===== src/rtl/cpu_gen_pkg.sv =====
// Shared definitions for the multi-cycle core: opcodes, FSM states and instruction-field helpers.
// Helpers take the packed instruction zero-extended to 32 bits plus the RW/ADDR_W field widths.
package cpu_gen_pkg;

  localparam logic [3:0] OP_SUB   = 4'd0;
  localparam logic [3:0] OP_ADD   = 4'd1;
  localparam logic [3:0] OP_AND   = 4'd2;
  localparam logic [3:0] OP_OR    = 4'd3;
  localparam logic [3:0] OP_XOR   = 4'd4;
  localparam logic [3:0] OP_LDI   = 4'd5;
  localparam logic [3:0] OP_LOAD  = 4'd6;
  localparam logic [3:0] OP_STORE = 4'd7;
  localparam logic [3:0] OP_BEQZ  = 4'd8;
  localparam logic [3:0] OP_JMP   = 4'd9;
  localparam logic [3:0] OP_HALT  = 4'd15;

  typedef enum logic [1:0] {FETCH, EXEC, MEM, HALT} state_t;

  localparam int MAX_INSTR_W = 32;
  typedef logic [MAX_INSTR_W-1:0] instr_word_t;

  function automatic logic [3:0] instr_opcode(input instr_word_t ir, input int rw, input int aw);
    instr_word_t sh;
    sh = ir >> (2 * rw + aw);
    return sh[3:0];
  endfunction

  function automatic instr_word_t instr_rd(input instr_word_t ir, input int rw, input int aw);
    return (ir >> (rw + aw)) & ((instr_word_t'(1) << rw) - instr_word_t'(1));
  endfunction

  function automatic instr_word_t instr_rs(input instr_word_t ir, input int rw, input int aw);
    return (ir >> aw) & ((instr_word_t'(1) << rw) - instr_word_t'(1));
  endfunction

  function automatic instr_word_t instr_imm(input instr_word_t ir, input int aw);
    return ir & ((instr_word_t'(1) << aw) - instr_word_t'(1));
  endfunction

endpackage


===== src/rtl/cpu_gen_alu.sv =====
// Combinational ALU: SUB/ADD/AND/OR/XOR with carry (borrow on SUB) and zero flags.
// No latency or backpressure; opcodes outside the ALU set yield a zero result.
module cpu_gen_alu
  import cpu_gen_pkg::*;
#(
  parameter int DATA_W = 8
) (
  input  logic [DATA_W-1:0] a,
  input  logic [DATA_W-1:0] b,
  input  logic [3:0]        op,
  output logic [DATA_W-1:0] result,
  output logic              carry,
  output logic              zero
);

  logic [DATA_W:0] wide;

  // The extra top bit carries out of ADD and is the borrow of SUB (b > a).
  always_comb begin
    wide = '0;
    case (op)
      OP_SUB:  wide = {1'b0, a} - {1'b0, b};
      OP_ADD:  wide = {1'b0, a} + {1'b0, b};
      OP_AND:  wide = {1'b0, a & b};
      OP_OR:   wide = {1'b0, a | b};
      OP_XOR:  wide = {1'b0, a ^ b};
      default: wide = '0;
    endcase
    result = wide[DATA_W-1:0];
    carry  = wide[DATA_W];
    zero   = (wide[DATA_W-1:0] == '0);
  end

endmodule


===== src/rtl/cpu_core_gen.sv =====
// Multi-cycle core: FETCH -> EXEC (-> MEM) per instruction, 2 cycles for ALU/branch, 3 for LOAD/STORE.
// imem/dmem req is held stable until the matching ready; each wait cycle adds one cycle.
module cpu_core_gen
  import cpu_gen_pkg::*;
#(
  parameter  int DATA_W  = 8,
  parameter  int ADDR_W  = 5,
  parameter  int REG_CNT = 4,
  localparam int RW      = $clog2(REG_CNT),
  localparam int INSTR_W = 4 + 2 * RW + ADDR_W
) (
  input  logic               clock,
  input  logic               reset_n,
  input  logic               start_execution,
  output logic               imem_req,
  output logic [ADDR_W-1:0]  imem_addr,
  input  logic [INSTR_W-1:0] imem_rdata,
  input  logic               imem_ready,
  output logic               dmem_req,
  output logic               dmem_we,
  output logic [ADDR_W-1:0]  dmem_addr,
  output logic [DATA_W-1:0]  dmem_wdata,
  input  logic [DATA_W-1:0]  dmem_rdata,
  input  logic               dmem_ready,
  output logic [DATA_W-1:0]  alu_out,
  output logic               carry,
  output logic               zero,
  output logic               halted,
  output logic [ADDR_W-1:0]  pc_out
);

  state_t              state, state_nxt;
  logic [ADDR_W-1:0]   pc;
  logic [INSTR_W-1:0]  ir;
  logic [DATA_W-1:0]   regs [REG_CNT];
  logic                req_pend;

  instr_word_t         ir_ext;
  logic [3:0]          opcode;
  logic [RW-1:0]       rd, rs;
  logic [ADDR_W-1:0]   imm;
  logic [DATA_W-1:0]   rd_val, rs_val, alu_res;
  logic                alu_c, alu_z;
  logic                fetch_done, mem_done;

  assign ir_ext = instr_word_t'(ir);
  assign opcode = instr_opcode(ir_ext, RW, ADDR_W);
  assign rd     = RW'(instr_rd(ir_ext, RW, ADDR_W));
  assign rs     = RW'(instr_rs(ir_ext, RW, ADDR_W));
  assign imm    = ADDR_W'(instr_imm(ir_ext, ADDR_W));
  assign rd_val = regs[rd];
  assign rs_val = regs[rs];

  // A raised fetch request is held by req_pend even if the run enable drops.
  assign imem_req   = (state == FETCH) && (start_execution || req_pend);
  assign imem_addr  = pc;
  assign fetch_done = imem_req && imem_ready;

  assign dmem_req   = (state == MEM);
  assign dmem_we    = (state == MEM) && (opcode == OP_STORE);
  assign dmem_addr  = (state == MEM) ? imm : '0;
  assign dmem_wdata = (state == MEM) ? rs_val : '0;
  assign mem_done   = dmem_req && dmem_ready;
  assign pc_out     = pc;

  cpu_gen_alu #(.DATA_W(DATA_W)) u_alu (
    .a      (rd_val),
    .b      (rs_val),
    .op     (opcode),
    .result (alu_res),
    .carry  (alu_c),
    .zero   (alu_z)
  );

  always_ff @(posedge clock or negedge reset_n) begin
    if (!reset_n) state <= FETCH;
    else          state <= state_nxt;
  end

  always_comb begin
    state_nxt = state;
    case (state)
      FETCH: if (fetch_done) state_nxt = EXEC;
      EXEC: begin
        case (opcode)
          OP_LOAD, OP_STORE: state_nxt = MEM;
          OP_HALT:           state_nxt = HALT;
          default:           state_nxt = FETCH;
        endcase
      end
      MEM:     if (mem_done) state_nxt = FETCH;
      default: state_nxt = HALT;
    endcase
  end

  always_ff @(posedge clock or negedge reset_n) begin
    if (!reset_n) begin
      pc       <= '0;
      ir       <= '0;
      alu_out  <= '0;
      carry    <= 1'b0;
      zero     <= 1'b0;
      halted   <= 1'b0;
      req_pend <= 1'b0;
      for (int i = 0; i < REG_CNT; i++) regs[i] <= '0;
    end else begin
      req_pend <= imem_req && !imem_ready;
      if (fetch_done) ir <= imem_rdata;
      if (state == EXEC) begin
        case (opcode)
          OP_SUB, OP_ADD, OP_AND, OP_OR, OP_XOR: begin
            regs[rd] <= alu_res;
            alu_out  <= alu_res;
            carry    <= alu_c;
            zero     <= alu_z;
            pc       <= pc + ADDR_W'(1);
          end
          OP_LDI: begin
            regs[rd] <= DATA_W'(imm);
            alu_out  <= DATA_W'(imm);
            pc       <= pc + ADDR_W'(1);
          end
          OP_LOAD, OP_STORE: ;
          OP_BEQZ: pc <= (rd_val == '0) ? imm : pc + ADDR_W'(1);
          OP_JMP:  pc <= imm;
          OP_HALT: halted <= 1'b1;
          default: pc <= pc + ADDR_W'(1);
        endcase
      end
      if (mem_done) begin
        if (!dmem_we) regs[rd] <= dmem_rdata;
        pc <= pc + ADDR_W'(1);
      end
    end
  end

endmodule


===== config.mk =====
export PLATFORM = asap7
export DESIGN_NAME = cpu_core_gen
export DESIGN_NICKNAME = d
export VERILOG_FILES = /design/src/rtl/cpu_gen_pkg.sv /design/src/rtl/cpu_gen_alu.sv /design/src/rtl/cpu_core_gen.sv
export SDC_FILE = /design/constraint.sdc
export NUM_CORES = 1
export LEC_CHECK = 0
export BUFFER_PORTS_ARGS = -buffer_cell BUFx2_ASAP7_75t_R
export CORE_MARGIN = 0.75
export CORE_UTILIZATION = 30
export CORNER = TC
export DETAILED_ROUTE_END_ITERATION = 10
export PLACE_DENSITY_LB_ADDON = 0.1
export SLEW_MARGIN = 20
export SYNTH_ARGS = -nofsm -noshare
export SYNTH_HDL_FRONTEND = slang
export SYNTH_SLANG_ARGS = --single-unit

===== constraint.sdc =====
# times in ps, capacitances in fF
create_clock -name clock -period 1480 [get_ports clock]
set_clock_uncertainty 10 [all_clocks]
set_input_delay 296 -clock clock [delete_from_list [all_inputs] [get_ports clock]]
set_output_delay 296 -clock clock [all_outputs]
set_load 1 [all_outputs]

# Word-level counts from Yosys, hierarchy flattened
# Index checks and enable logic that the tools add are counted.
# totals
output_inout_bits	37
in_bits	26
wordCells	87
regBits	64
# classes
n_bitwise	5
n_addsub	3
n_eq_ne	15
n_mux	27
order_cmp	3
n_reduce_logical	22
# ops
operator	count
bitwise mux 32 bit	3
2-to-1 mux 32 bit	3
case mux 32 bit (2 select lines)	1
2-to-1 mux 8 bit	6
case mux 9 bit (5 select lines)	1
binary-select mux 8 bit (select 2 bit)	2
2-to-1 mux 5 bit	4
demux 8 bit (select 2 bit)	1
== test 4 x 3 -> 1 bit (second input constant)	4
zero test 8 bit	2
case mux 8 bit (2 select lines)	1
case mux 5 bit (3 select lines)	1
== test 4 bit (second input constant)	3
AND reduction 2 bit	5
adder 8 x 8 -> 9 bit	1
subtractor 8 x 8 -> 9 bit	1
bitwise AND 8 bit	1
== test 4 x 2 -> 1 bit (second input constant)	2
OR 8 bit	1
bitwise XOR 8 bit	1
greater-or-equal comparator 3 bit (second input constant)	2
logical AND 1 bit	6
inverter 2 -> 3 bit	2
case mux 2 bit (3 select lines)	1
other kinds (17)	20

# Logic depth before layout (Yosys ltp)
# Gate-level depths: netlist of the first run.
# depth
depth_word	12
depth_mapped	17

# Cells and area by module
# A second synthesis of the first run with hierarchy kept.
# unflattened
cells_unflattened	617
hier_area_um2	78.018
# modules_own_cells
module	cells_per_inst	n_inst	seq_area_each_um2	area_per_inst_um2
cpu_core_gen	457	1	24.261	59.909
cpu_gen_alu	160	1	0.000	18.108

# Worst setup path after synthesis of the first run
# No wires, ideal clock.
# synth_timing
path_kind	input-to-output
from	input start_execution
to	output imem_req
cell_stages	2
required_time_ps	1174.0
slack_ps	816.6
arrival_time_ps	357.4
cell_sequence	OA211x2 > BUFx2
# synth_via
elab_chain_cells	2
# synth_lines
item	line_no	rtl
start: declaration	cpu_core_gen.sv:14	input logic start_execution,
logical OR 1 bit	cpu_core_gen.sv:55	assign imem_req = (state == FETCH) && (start_execution || req_pend);
logical AND 1 bit	cpu_core_gen.sv:55	
end: declaration	cpu_core_gen.sv:15	output logic imem_req,
# Every way passes these cells.

# Worst setup path in the final report of the first run
# Same ends and word-level chain as after synthesis.

==> results of run 1 <==
through the flow:
step / instances / total power [mW] / setup WS, ps / hold WS [ps]
floorplan: 637 / 0.03502 / 816.6 / 43.59
global placement: 786 / 0.03763 / 788.7 / 45.54
detailed placement: 786 / 0.03764 / 787.8 / 46.14
CTS: 802 / 0.07420 / 787.8 / 45.39
global route: 802 / 0.07630 / 785.0 / 48.95
finish: 802 / 0.07327 / 787.2 / 44.54
state kept, by name, indices dropped and copies added (netlist names):
| name | flops |
|---|---|
| regs | 32 |
| ir | 13 |
| alu_out | 8 |
| imem_addr | 5 |
| state | 2 |
| carry | 1 |
| halted | 1 |
| req_pend | 1 |
| zero | 1 |
synthesized netlist by cell type (8+ instances only):
library cell | instances | area share
INVx1 | 71 | 0.042
OAI21x1 | 20 | 0.032
AND2x2 | 27 | 0.032
AND3x1 | 19 | 0.023
AO221x1 | 9 | 0.018
AO21x1 | 56 | 0.067
MAJx2 | 9 | 0.016
AO32x1 | 9 | 0.014
XOR2x2 | 8 | 0.017
BUFx2 | 26 | 0.026
OA21x2 | 46 | 0.064
DFFASRHQNx1 | 64 | 0.33
NAND2x1 | 48 | 0.057
XNOR2x2 | 14 | 0.031
NOR2x1 | 44 | 0.052
OR3x1 | 11 | 0.013
OA211x2 | 31 | 0.049
critical path, cell delays in order:
cell and delay (ps):
BUFx2 15, OA211x2 46, BUFx2 29
worst paths after layout:
| path | startpoint | endpoint | slack [ps] | cells after the start |
|---|---|---|---|---|
| worst min register to register | halted | halted | 45 | 1 |
| min in group asynchronous | reset_n | regs[3] | 266 | 2 |
| worst max register to register | ir[12] | zero | 858 | 13 |
| worst min-delay path | halted | halted | 45 | 1 |
| max in group asynchronous | reset_n | carry | 1138 | 2 |
| worst max-delay path | start_execution | imem_req | 787 | 3 |
area by class of cell:
cell class / instances / share of cell area
Multi-Input combinational cell: 408 / 0.5220
Clock inverter: 6 / 0.006289
Timing Repair Buffer: 65 / 0.05730
Inverter: 71 / 0.03721
Tap cell: 114 / 0.03983
Clock buffer: 10 / 0.01310
Sequential cell: 64 / 0.2907
Tie cell: 64 / 0.03354
power by group:
group          leakage [nW]  internal [mW]  switching (mW)  total [mW]
combinational          68.6       0.000938         0.00297     0.00398
clock                  1.93         0.0151          0.0216      0.0367
sequential             10.4         0.0326               0      0.0326
metal layers:
metal	global-route usage	up-vias
M1	-	2145
M2	0.1972	3305
M3	0.1617	335
M4	0.02711	66
M5	0.02169	0
M6	0	0
M7	0	-
logic make-up after synthesis:
family | count (synthesis) | share of synthesized area
compound gates | 203 | 0.3100
simple gates | 170 | 0.2082
buf+inv | 101 | 0.07602
flops | 64 | 0.3303
xor+xnor | 23 | 0.05042
fa+ha+maj | 12 | 0.02441
other cells | 1 | 0.0005955
==> metrics.md, run 1 <==
| Metric | Value |
|---|---|
| Post-layout min period | roughly 690 ps |
| I/O Buffers | 62 |
| Routed length on M3 | 968 um |
| Starting DRC count in detailed routing | between 150 and 200 |
| Leak Pwr | around 80 nW |
| Status | complete, no violations |
| Placer Congestion | roughly 0.59 |
| M4 WL | 155 um |
| Total of max-cap violations | 0 |
| Worst-path maximum fanout | 11 |
| Nets | 712 |
| Multi-input logic area | 43.57 um^2 |
| Area after DPL | 81.84 um^2 |
| Diode count | 0 |
| Share of synthesized flip-flops with an asynchronous set or reset | 1.000 |
| Layout area overhead | 13.62% |
| PD cells | 877.9 mW/mm^2 |
| Cts bufs inserted | 9 |
| Wirelength per Cell | 2.551 um |
| Max_slew headroom | 0.2972 |
| Least-Margin Pin Slew | between 200 and 250 ps |
| Post-CTS Hold Fix Bufs | 0 |
| Antenna Nets Post-Route | 0 |
| Avg Cell Area, Syn | 0.1280 um^2 |
| Vias in the first global route | 5327 |
| Crit Path Class | in -> out |
| Post-route cell area | 83.46 um^2 |
| Most frequent cells in the layout | INVx1 (71), DFFASRHQNx1 (64), TIEHIx1 (64), BUFx2 (62), AO21x1 (56) |
| Seq cells post-synth | 64 |
| CTS Sinks | 64 |
| Uppermost layer routed | M5 |
| Number of fill cells | 1240 |
| Largest net degree at the start of global routing | 65 |
| I/O Pins | between 60 and 70 |
| Starting density of the core | 0.3058 |
| Commonest non-fill, non-tap cell in the layout | INVx1 |
| DRT M2 WL | 868 um |
| Row cnt | 57 |
| Longest Clk Path Bufs | 2 |
| Util after Layout | 0.3475 |
| Final clock period utilization by the worst path | 0.4681 |
| # Post-CTS Setup Buffers | 0 |
| Top FF cell, synth | DFFASRHQNx1 |
| Critical Path End Type | primary output |
| Setup-failing EPs final | 0 |
| Register area share after synthesis | 0.3303 |
| YS warnings | 1 |
| Die area | 294.0 um^2 |
| First-pass GRT wire length | around 3000 um |
| Critical Path RT | around 1200 ps |
| Maximum VDD drop | 0.0002881 V |
| Core box area | 240.2 um^2 |
| Unrepaired setup endpoints after global routing | no |
| Die Height | 17.15 um |
| Share of cells above drive strength 1 | 0.3445 |
| Synthesized cell area | 73.45 um^2 |
| DRT Wirelength | 2046 um |
| Worst-skew pair later-pin latency | 65 ps |
| Cell count after synthesis | 574 |
| Fmax | 1.443 GHz |
| Final Hold Fails | 0 |
| Grt ovf | 0 |
| DIE WIDTH | ~17 um |
| Post-CTS sizing | 0 |
| Register Area | 24.26 um^2 |
| Post-detail-place hpwl | approximately 1600 um |
| CTS tree | built |
| Critical path startpoint category | primary input |
| Via count | 5851 |
| Hold crit path type | reg -> reg |
| Final setup TNS | 0 ps |
| Count of different cell masters after synthesis | 40 |
| Drt first pass iters | 4 |
| Max Slew Vio Count | 0 |
| H-Tree Depth | 3 |
| Drt via density | 7.296 |
| Root Buffer | BUFx4 |
| Worst Path Arrival | 387 ps |
| Clock transition at path regs | 25 ps |
| DRC | 0 |
| GRT Total Usage | 0.08334 |
Note: power is estimated with default switching activity, not from simulation.
==> inputs of run 2 (changes only) <==
==> constraint.sdc (replaced) <==
# times in ps, capacitances in fF
create_clock -name clock -period 700 [get_ports clock]
set_clock_uncertainty 10 [all_clocks]
set_input_delay 140 -clock clock [delete_from_list [all_inputs] [get_ports clock]]
set_output_delay 140 -clock clock [all_outputs]
set_load 1 [all_outputs]
==> metrics.md, run 2 (synthesis gave the netlist of run 1 again) <==
| Metric | Value |
|---|---|
| First-pass GRT wire length | 3138 um (was 3044 um) |
| Worst-skew pair later-pin latency | 65 ps (about the same) |
| Final clock period utilization by the worst path | 0.8778 |
| Flop pwr share | 0.441 (was 0.445) |
| Status | complete, no violations (unchanged) |
| Biggest register | regs (unchanged) |
| Post-layout min period | 614.5 ps |
| Worst path slowest cell | DFFASRHQNx1 (was OA211x2) |
| R2R Setup Slk | 86 ps (was 858 ps) |
| Dpl cells | 789 (was 786) |
| Die area | 294.0 um^2 (unchanged) |
| Most frequent cells in the layout | INVx1 (71), DFFASRHQNx1 (64), TIEHIx1 (64), BUFx2 (62), AO21x1 (56) (unchanged) |
| Cts bufs inserted | 9 (unchanged) |
| Antenna Nets Post-Route | 0 (unchanged) |
| Total of max-cap violations | 0 (unchanged) |
| Placer Congestion | 0.5959 (was 0.5874) |
| Layout area overhead | 13.99% (was 13.62%) |
| I/O Pins | 63 (unchanged) |
| Max_slew headroom | 0.4538 (was 0.2972) |
| Hold_sp | halted (unchanged) |
| Drt via density | 7.439 (was 7.296) |
| Reg2Reg Depth | 13 (unchanged) |
| CTS Sinks | 64 (unchanged) |
| Total power | 0.1560 mW (was 0.07327 mW) |
| Critical Path End Type | flip-flop (was primary output) |
| H-Tree Depth | 3 (unchanged) |
| Clock transition at path regs | 23 ps (was 25 ps) |
| GRT Total Usage | 0.08629 (was 0.08334) |
| Max Slew Vio Count | 0 (unchanged) |
| Core box area | 240.2 um^2 (unchanged) |
| Post-CTS Hold Fix Bufs | 0 (unchanged) |
| Leak Pwr | 81.58 nW (was 80.91 nW) |
| PD cells | 1863 mW/mm^2 (was 877.9 mW/mm^2) |
| Top Registers | regs: 32 flops, ir: 13 flops, alu_out: 8 flops (unchanged) |
| Worst Setup Slack, final | 85.51 ps (was 787.2 ps) |
| WHS Endpoint | halted (unchanged) |
| Drt first pass iters | 4 (unchanged) |
| I/O Buffers | 62 (unchanged) |
| Worst hold slack | 45.19 ps (was 44.54 ps) |
| M4 WL | 132 um (was 155 um) |
| Gate power share | 0.053 (was 0.054) |
| Maximum VDD drop | 0.0006215 V (was 0.0002881 V) |
| Die Height | 17.15 um (unchanged) |
| Worst Path Arrival | 651 ps (was 387 ps) |
| Grt ovf | 0 (unchanged) |
| Share of cells above drive strength 1 | 0.3473 (was 0.3445) |
| Switching share of power | 0.3332 (was 0.3352) |
| Net Sw Power | 0.05197 mW (was 0.02456 mW) |
| DRT M2 WL | 901 um (was 868 um) |
| Critical Path RT | 736 ps (was 1174 ps) |
| Via count | 5988 (was 5851) |
| Nets | 715 (was 712) |
| Max FFs per register | 32 (unchanged) |
| Unrepaired setup endpoints after global routing | no (unchanged) |
| Fin cells | 805 (was 802) |
| Row cnt | 57 (unchanged) |
| Setup-failing EPs final | 0 (unchanged) |
| Vias in the first global route | 5376 (was 5327) |
| Reg2reg start | ir[12] (unchanged) |
| Reg2reg end | zero (unchanged) |
| Root Buffer | BUFx4 (unchanged) |
| Crit Path Class | reg -> reg (was in -> out) |
| Wirelength per Cell | 2.629 um (was 2.551 um) |
| Post-route cell area | 83.73 um^2 (was 83.46 um^2) |
| Max incr delay on CP | 93 ps (was 46 ps) |
| CTS tree | built (unchanged) |
| Routed length on M3 | 1027 um (was 968 um) |
| Longest Clk Path Bufs | 2 (unchanged) |
| Largest net degree at the start of global routing | 37 (was 65) |
| DIE WIDTH | 17.15 um (unchanged) |
| Fmax | approximately 1.6 GHz |
| Critical path startpoint category | flip-flop (was primary input) |
| Clock share of power | 0.505 (was 0.501) |
| Internal | 0.1039 mW (was 0.04862 mW) |
| Util after Layout | 0.3486 (was 0.3475) |
| DP Worst Slack | 96.38 ps (was 787.8 ps) |
| Post-detail-place hpwl | 1634 um (was 1560 um) |
| Final setup TNS | 0 ps (unchanged) |
| Min-Delay Path Depth | 1 (unchanged) |
| # Post-CTS Setup Buffers | 0 (unchanged) |
| Final Hold Fails | 0 (unchanged) |
| Crit-path cells | AND3x1, NAND2x1, AND2x2, XNOR2x2, FAx1, MAJx2, OAI21x1, INVx1, FAx1, OAI22x1, OR5x1, OR5x1, OAI21x1 (was BUFx2, OA211x2, BUFx2) |
| Post-CTS sizing | 0 (unchanged) |
| Least-Margin Pin Slew | 174.8 ps (was 224.9 ps) |
| Commonest non-fill, non-tap cell in the layout | INVx1 (unchanged) |
| Starting DRC count in detailed routing | 197 (was 154) |
| DRT Wirelength | 2116 um (was 2046 um) |
| Worst-path maximum fanout | 11 (unchanged) |
| Diode count | 0 (unchanged) |
| Hold crit path type | reg -> reg (unchanged) |
| Area after DPL | 82.10 um^2 (was 81.84 um^2) |
| DRC | 0 (unchanged) |
| Starting density of the core | 0.3058 (unchanged) |
-- run 2: worst max-delay path, delay by kind of cell (launching register included) --
kind	cells	cell delay, ps
AOI/OAI and AO/OA	3	60
xor gates and xnor gates	1	38
adders and majority gates	3	114
buffers and inverters	1	16
DFF	1	93
and+or+nand+nor	5	258
-- run 2: power by group through the flow --
stage	Combinational [mW]	Sequential, mW	Clock [mW]
final	0.00833	0.0688	0.0788
after floorplan	0.00281	0.0711	0
after global placement	0.00829	0.0711	0
after detailed placement	0.00835	0.0711	0
after global routing	0.00905	0.0688	0.0842
after CTS	0.00836	0.0688	0.0808
-- run 2: area by class of cell --
| class | count | area [um^2] |
|---|---|---|
| clock inverters | 6 | 0.5103 |
| multi-input cells | 408 | 43.57 |
| flip-flops and latches | 64 | 24.26 |
| tie cells | 64 | 2.799 |
| inverters | 71 | 3.106 |
| well taps | 114 | 3.324 |
| clock buffers | 10 | 1.123 |
| fillers | 1238 | 156.4 |
| repair buffers | 68 | 5.045 |
-- run 2: how the worst max path moves through the flow --
stage	start	end	slack, ps
2_1_floorplan	ir[6]	zero	162
3_3_place_gp	ir[12]	zero	101
3_5_place_dp	ir[12]	zero	96
4_1_cts	ir[12]	zero	97
5_1_grt	ir[12]	zero	76
6_report	ir[12]	zero	86
-- run 2: layer usage --
metal | part of all wire | global-route usage
M7 | 0 | 0
M6 | 0 | 0
M5 | 0.026 | 0.02210
M4 | 0.062 | 0.01750
M3 | 0.49 | 0.1698
M2 | 0.43 | 0.2113
==> inputs of run 3 (changes only) <==
--- a/config.mk
+++ b/config.mk
@@ -7,7 +7,7 @@
 export LEC_CHECK = 0
 export BUFFER_PORTS_ARGS = -buffer_cell BUFx2_ASAP7_75t_R
 export CORE_MARGIN = 0.75
-export CORE_UTILIZATION = 30
+export CORE_UTILIZATION = 50
 export CORNER = TC
 export DETAILED_ROUTE_END_ITERATION = 10
 export PLACE_DENSITY_LB_ADDON = 0.1
==> constraint.sdc (replaced) <==
# times in ps, capacitances in fF
create_clock -name clock -period 760 [get_ports clock]
set_clock_uncertainty 10 [all_clocks]
set_input_delay 152 -clock clock [delete_from_list [all_inputs] [get_ports clock]]
set_output_delay 152 -clock clock [all_outputs]
set_load 1 [all_outputs]
==> metrics.md, run 3 (synthesis gave the netlist of run 1 again) <==
| Metric | Value |
|---|---|
| Status | complete, no violations (unchanged) |
| I/O Buffers | 62 (unchanged) |
| Antenna Nets Post-Route | 0 (unchanged) |
| Largest net degree at the start of global routing | 65 (was 37) |
| Longest Clk Path Bufs | 2 (unchanged) |
| Reg2reg start | ir[12] (unchanged) |
| Biggest register | regs (unchanged) |
| Post-detail-place hpwl | 1424 um (was 1634 um) |
| Worst-path maximum fanout | 11 (unchanged) |
| First-pass GRT wire length | 2831 um (was 3138 um) |
| Row cnt | 44 (was 57) |
| Max_slew headroom | 0.3564 (was 0.4538) |
| Crit-path cells | AND3x1, NAND2x1, AND2x2, XNOR2x2, FAx1, MAJx2, OAI21x1, INVx1, FAx1, OAI22x1, OR5x1, OR5x1, OAI21x1 (unchanged) |
| Post-CTS Hold Fix Bufs | 0 (unchanged) |
| Final setup TNS | 0 ps (unchanged) |
| Fmax | 1.628 GHz (was 1.627 GHz) |
| Critical Path End Type | flip-flop (unchanged) |
| Total of max-cap violations | 0 (unchanged) |
| Placer Congestion | 0.6127 (was 0.5959) |
| PD cells | 1744 mW/mm^2 (was 1863 mW/mm^2) |
| Leak Pwr | 81.27 nW (was 81.58 nW) |
| I/O Pins | 63 (unchanged) |
| Top Registers | regs: 32 flops, ir: 13 flops, alu_out: 8 flops (unchanged) |
| Final Hold Fails | 0 (unchanged) |
| Max Slew Vio Count | 0 (unchanged) |
| Worst path slowest cell | DFFASRHQNx1 (unchanged) |
| DRT Wirelength | 1860 um (was 2116 um) |
| Min-Delay Path Depth | 1 (unchanged) |
| Clock transition at path regs | 21 ps (was 23 ps) |
| CTS Sinks | 64 (unchanged) |
| Layout area overhead | 12.74% (was 13.99%) |
| Most frequent cells in the layout | INVx1 (71), DFFASRHQNx1 (64), TIEHIx1 (64), BUFx2 (62), AO21x1 (56) (unchanged) |
| Worst-skew pair later-pin latency | 63 ps (was 65 ps) |
| Critical Path RT | 793 ps (was 736 ps) |
| Die Height | 13.62 um (was 17.15 um) |
| H-Tree Depth | 3 (unchanged) |
| Max FFs per register | 32 (unchanged) |
| Hold_sp | halted (unchanged) |
| Drt via density | 7.792 (was 7.439) |
| Worst Path Arrival | 648 ps (was 651 ps) |
| WHS Endpoint | halted (unchanged) |
| Post-CTS sizing | 0 (unchanged) |
| Cts bufs inserted | 9 (unchanged) |
| Vias in the first global route | 5293 (was 5376) |
| R2R Setup Slk | 146 ps (was 86 ps) |
| Final clock period utilization by the worst path | 0.8083 (was 0.8778) |
| Util after Layout | 0.5763 (was 0.3486) |
| Least-Margin Pin Slew | 206.0 ps (was 174.8 ps) |
| Die area | 185.5 um^2 (was 294.0 um^2) |
| DIE WIDTH | 13.62 um (was 17.15 um) |
| Reg2reg end | zero (unchanged) |
| Worst hold slack | 46.94 ps (was 45.19 ps) |
| Diode count | 0 (unchanged) |
| Post-layout min period | 614.3 ps (was 614.5 ps) |
| DRC | 0 (unchanged) |
| Wirelength per Cell | 2.400 um (was 2.629 um) |
| CTS tree | built (unchanged) |
| # Post-CTS Setup Buffers | 0 (unchanged) |
| Total power | 0.1444 mW (was 0.1560 mW) |
| Crit Path Class | reg -> reg (unchanged) |
| Critical path startpoint category | flip-flop (unchanged) |
| Grt ovf | 0 (unchanged) |
| Reg2Reg Depth | 13 (unchanged) |
| Core box area | 143.7 um^2 (was 240.2 um^2) |
| Unrepaired setup endpoints after global routing | no (unchanged) |
| Maximum VDD drop | 0.0007201 V (was 0.0006215 V) |
| Root Buffer | BUFx4 (unchanged) |
| Drt first pass iters | 4 (unchanged) |
| Share of cells above drive strength 1 | 0.3435 (was 0.3473) |
| Nets | 713 (was 715) |
| Starting density of the core | 0.5112 (was 0.3058) |
| Commonest non-fill, non-tap cell in the layout | INVx1 (unchanged) |
| Via count | 6039 (was 5988) |
| Starting DRC count in detailed routing | 162 (was 197) |
| Setup-failing EPs final | 0 (unchanged) |
| GRT Total Usage | 0.1252 (was 0.08629) |
| Hold crit path type | reg -> reg (unchanged) |
| Max incr delay on CP | 92 ps (was 93 ps) |
[run 3: changes by cell type in the layout (fill, tap and decap cells not counted), sizes merged]
cell  before  now
INV       77   73
[run 3: routing by layer]
| metal | track usage | share of wire | up-vias | routed length, um |
|---|---|---|---|---|
| M7 | 0 | 0 | - | 0 |
| M6 | 0 | 0 | 0 | 0 |
| M4 | 0.02944 | 0.12 | 80 | 216 |
| M5 | 0.02644 | 0.028 | 0 | 52 |
| M2 | 0.2991 | 0.36 | 3302 | 676 |
| M1 | - | - | 2145 | - |
| M3 | 0.2543 | 0.49 | 512 | 915 |
[run 3: how the worst max path moves through the flow]
stage / startpoint / end / slack (ps) / cells after the start
finish: ir[12] / zero / 146 / 13
global route: ir[12] / zero / 129 / 13
CTS: ir[12] / zero / 154 / 13
detailed placement: ir[12] / zero / 155 / 13
global placement: ir[12] / zero / 168 / 13
floorplan: ir[6] / zero / 222 / 13
[run 3: through the flow]
stage / cells / area [um^2] / setup WS [ps]
final: 775 / 82.81 / 145.7
after global routing: 775 / 82.81 / 128.7
after CTS: 775 / 82.81 / 153.9
after detailed placement: 761 / 81.17 / 155.2
after global placement: 761 / 81.17 / 168.3
after floorplan: 637 / 76.21 / 222.5
[run 3: final cells by class]
class,instances,area (um^2)
clock buffer,12,1.502
sequential,64,24.26
multi-input combinational,408,43.57
tie,64,2.799
fill,838,60.89
clock inverter,2,0.1458
inverter,71,3.106
timing repair buffer,66,4.870
tap,88,2.566
[run 3: power breakdown]
| part | internal, mW | switching, mW |
|---|---|---|
| clock | 0.0376 | 0.0356 |
| combinational | 0.00183 | 0.00573 |
| sequential | 0.0635 | 0 |
| total | 0.103 | 0.0414 |
[run 3: worst max-delay path, delay by kind of cell, from the launching register on]
kind / cells / cell delay, ps
xor gates and xnor gates: 1 / 38
AOI/OAI and AO/OA: 3 / 57
and+or+nand+nor: 5 / 258
adders and majority gates: 3 / 118
buffers and inverters: 1 / 16
DFF: 1 / 92
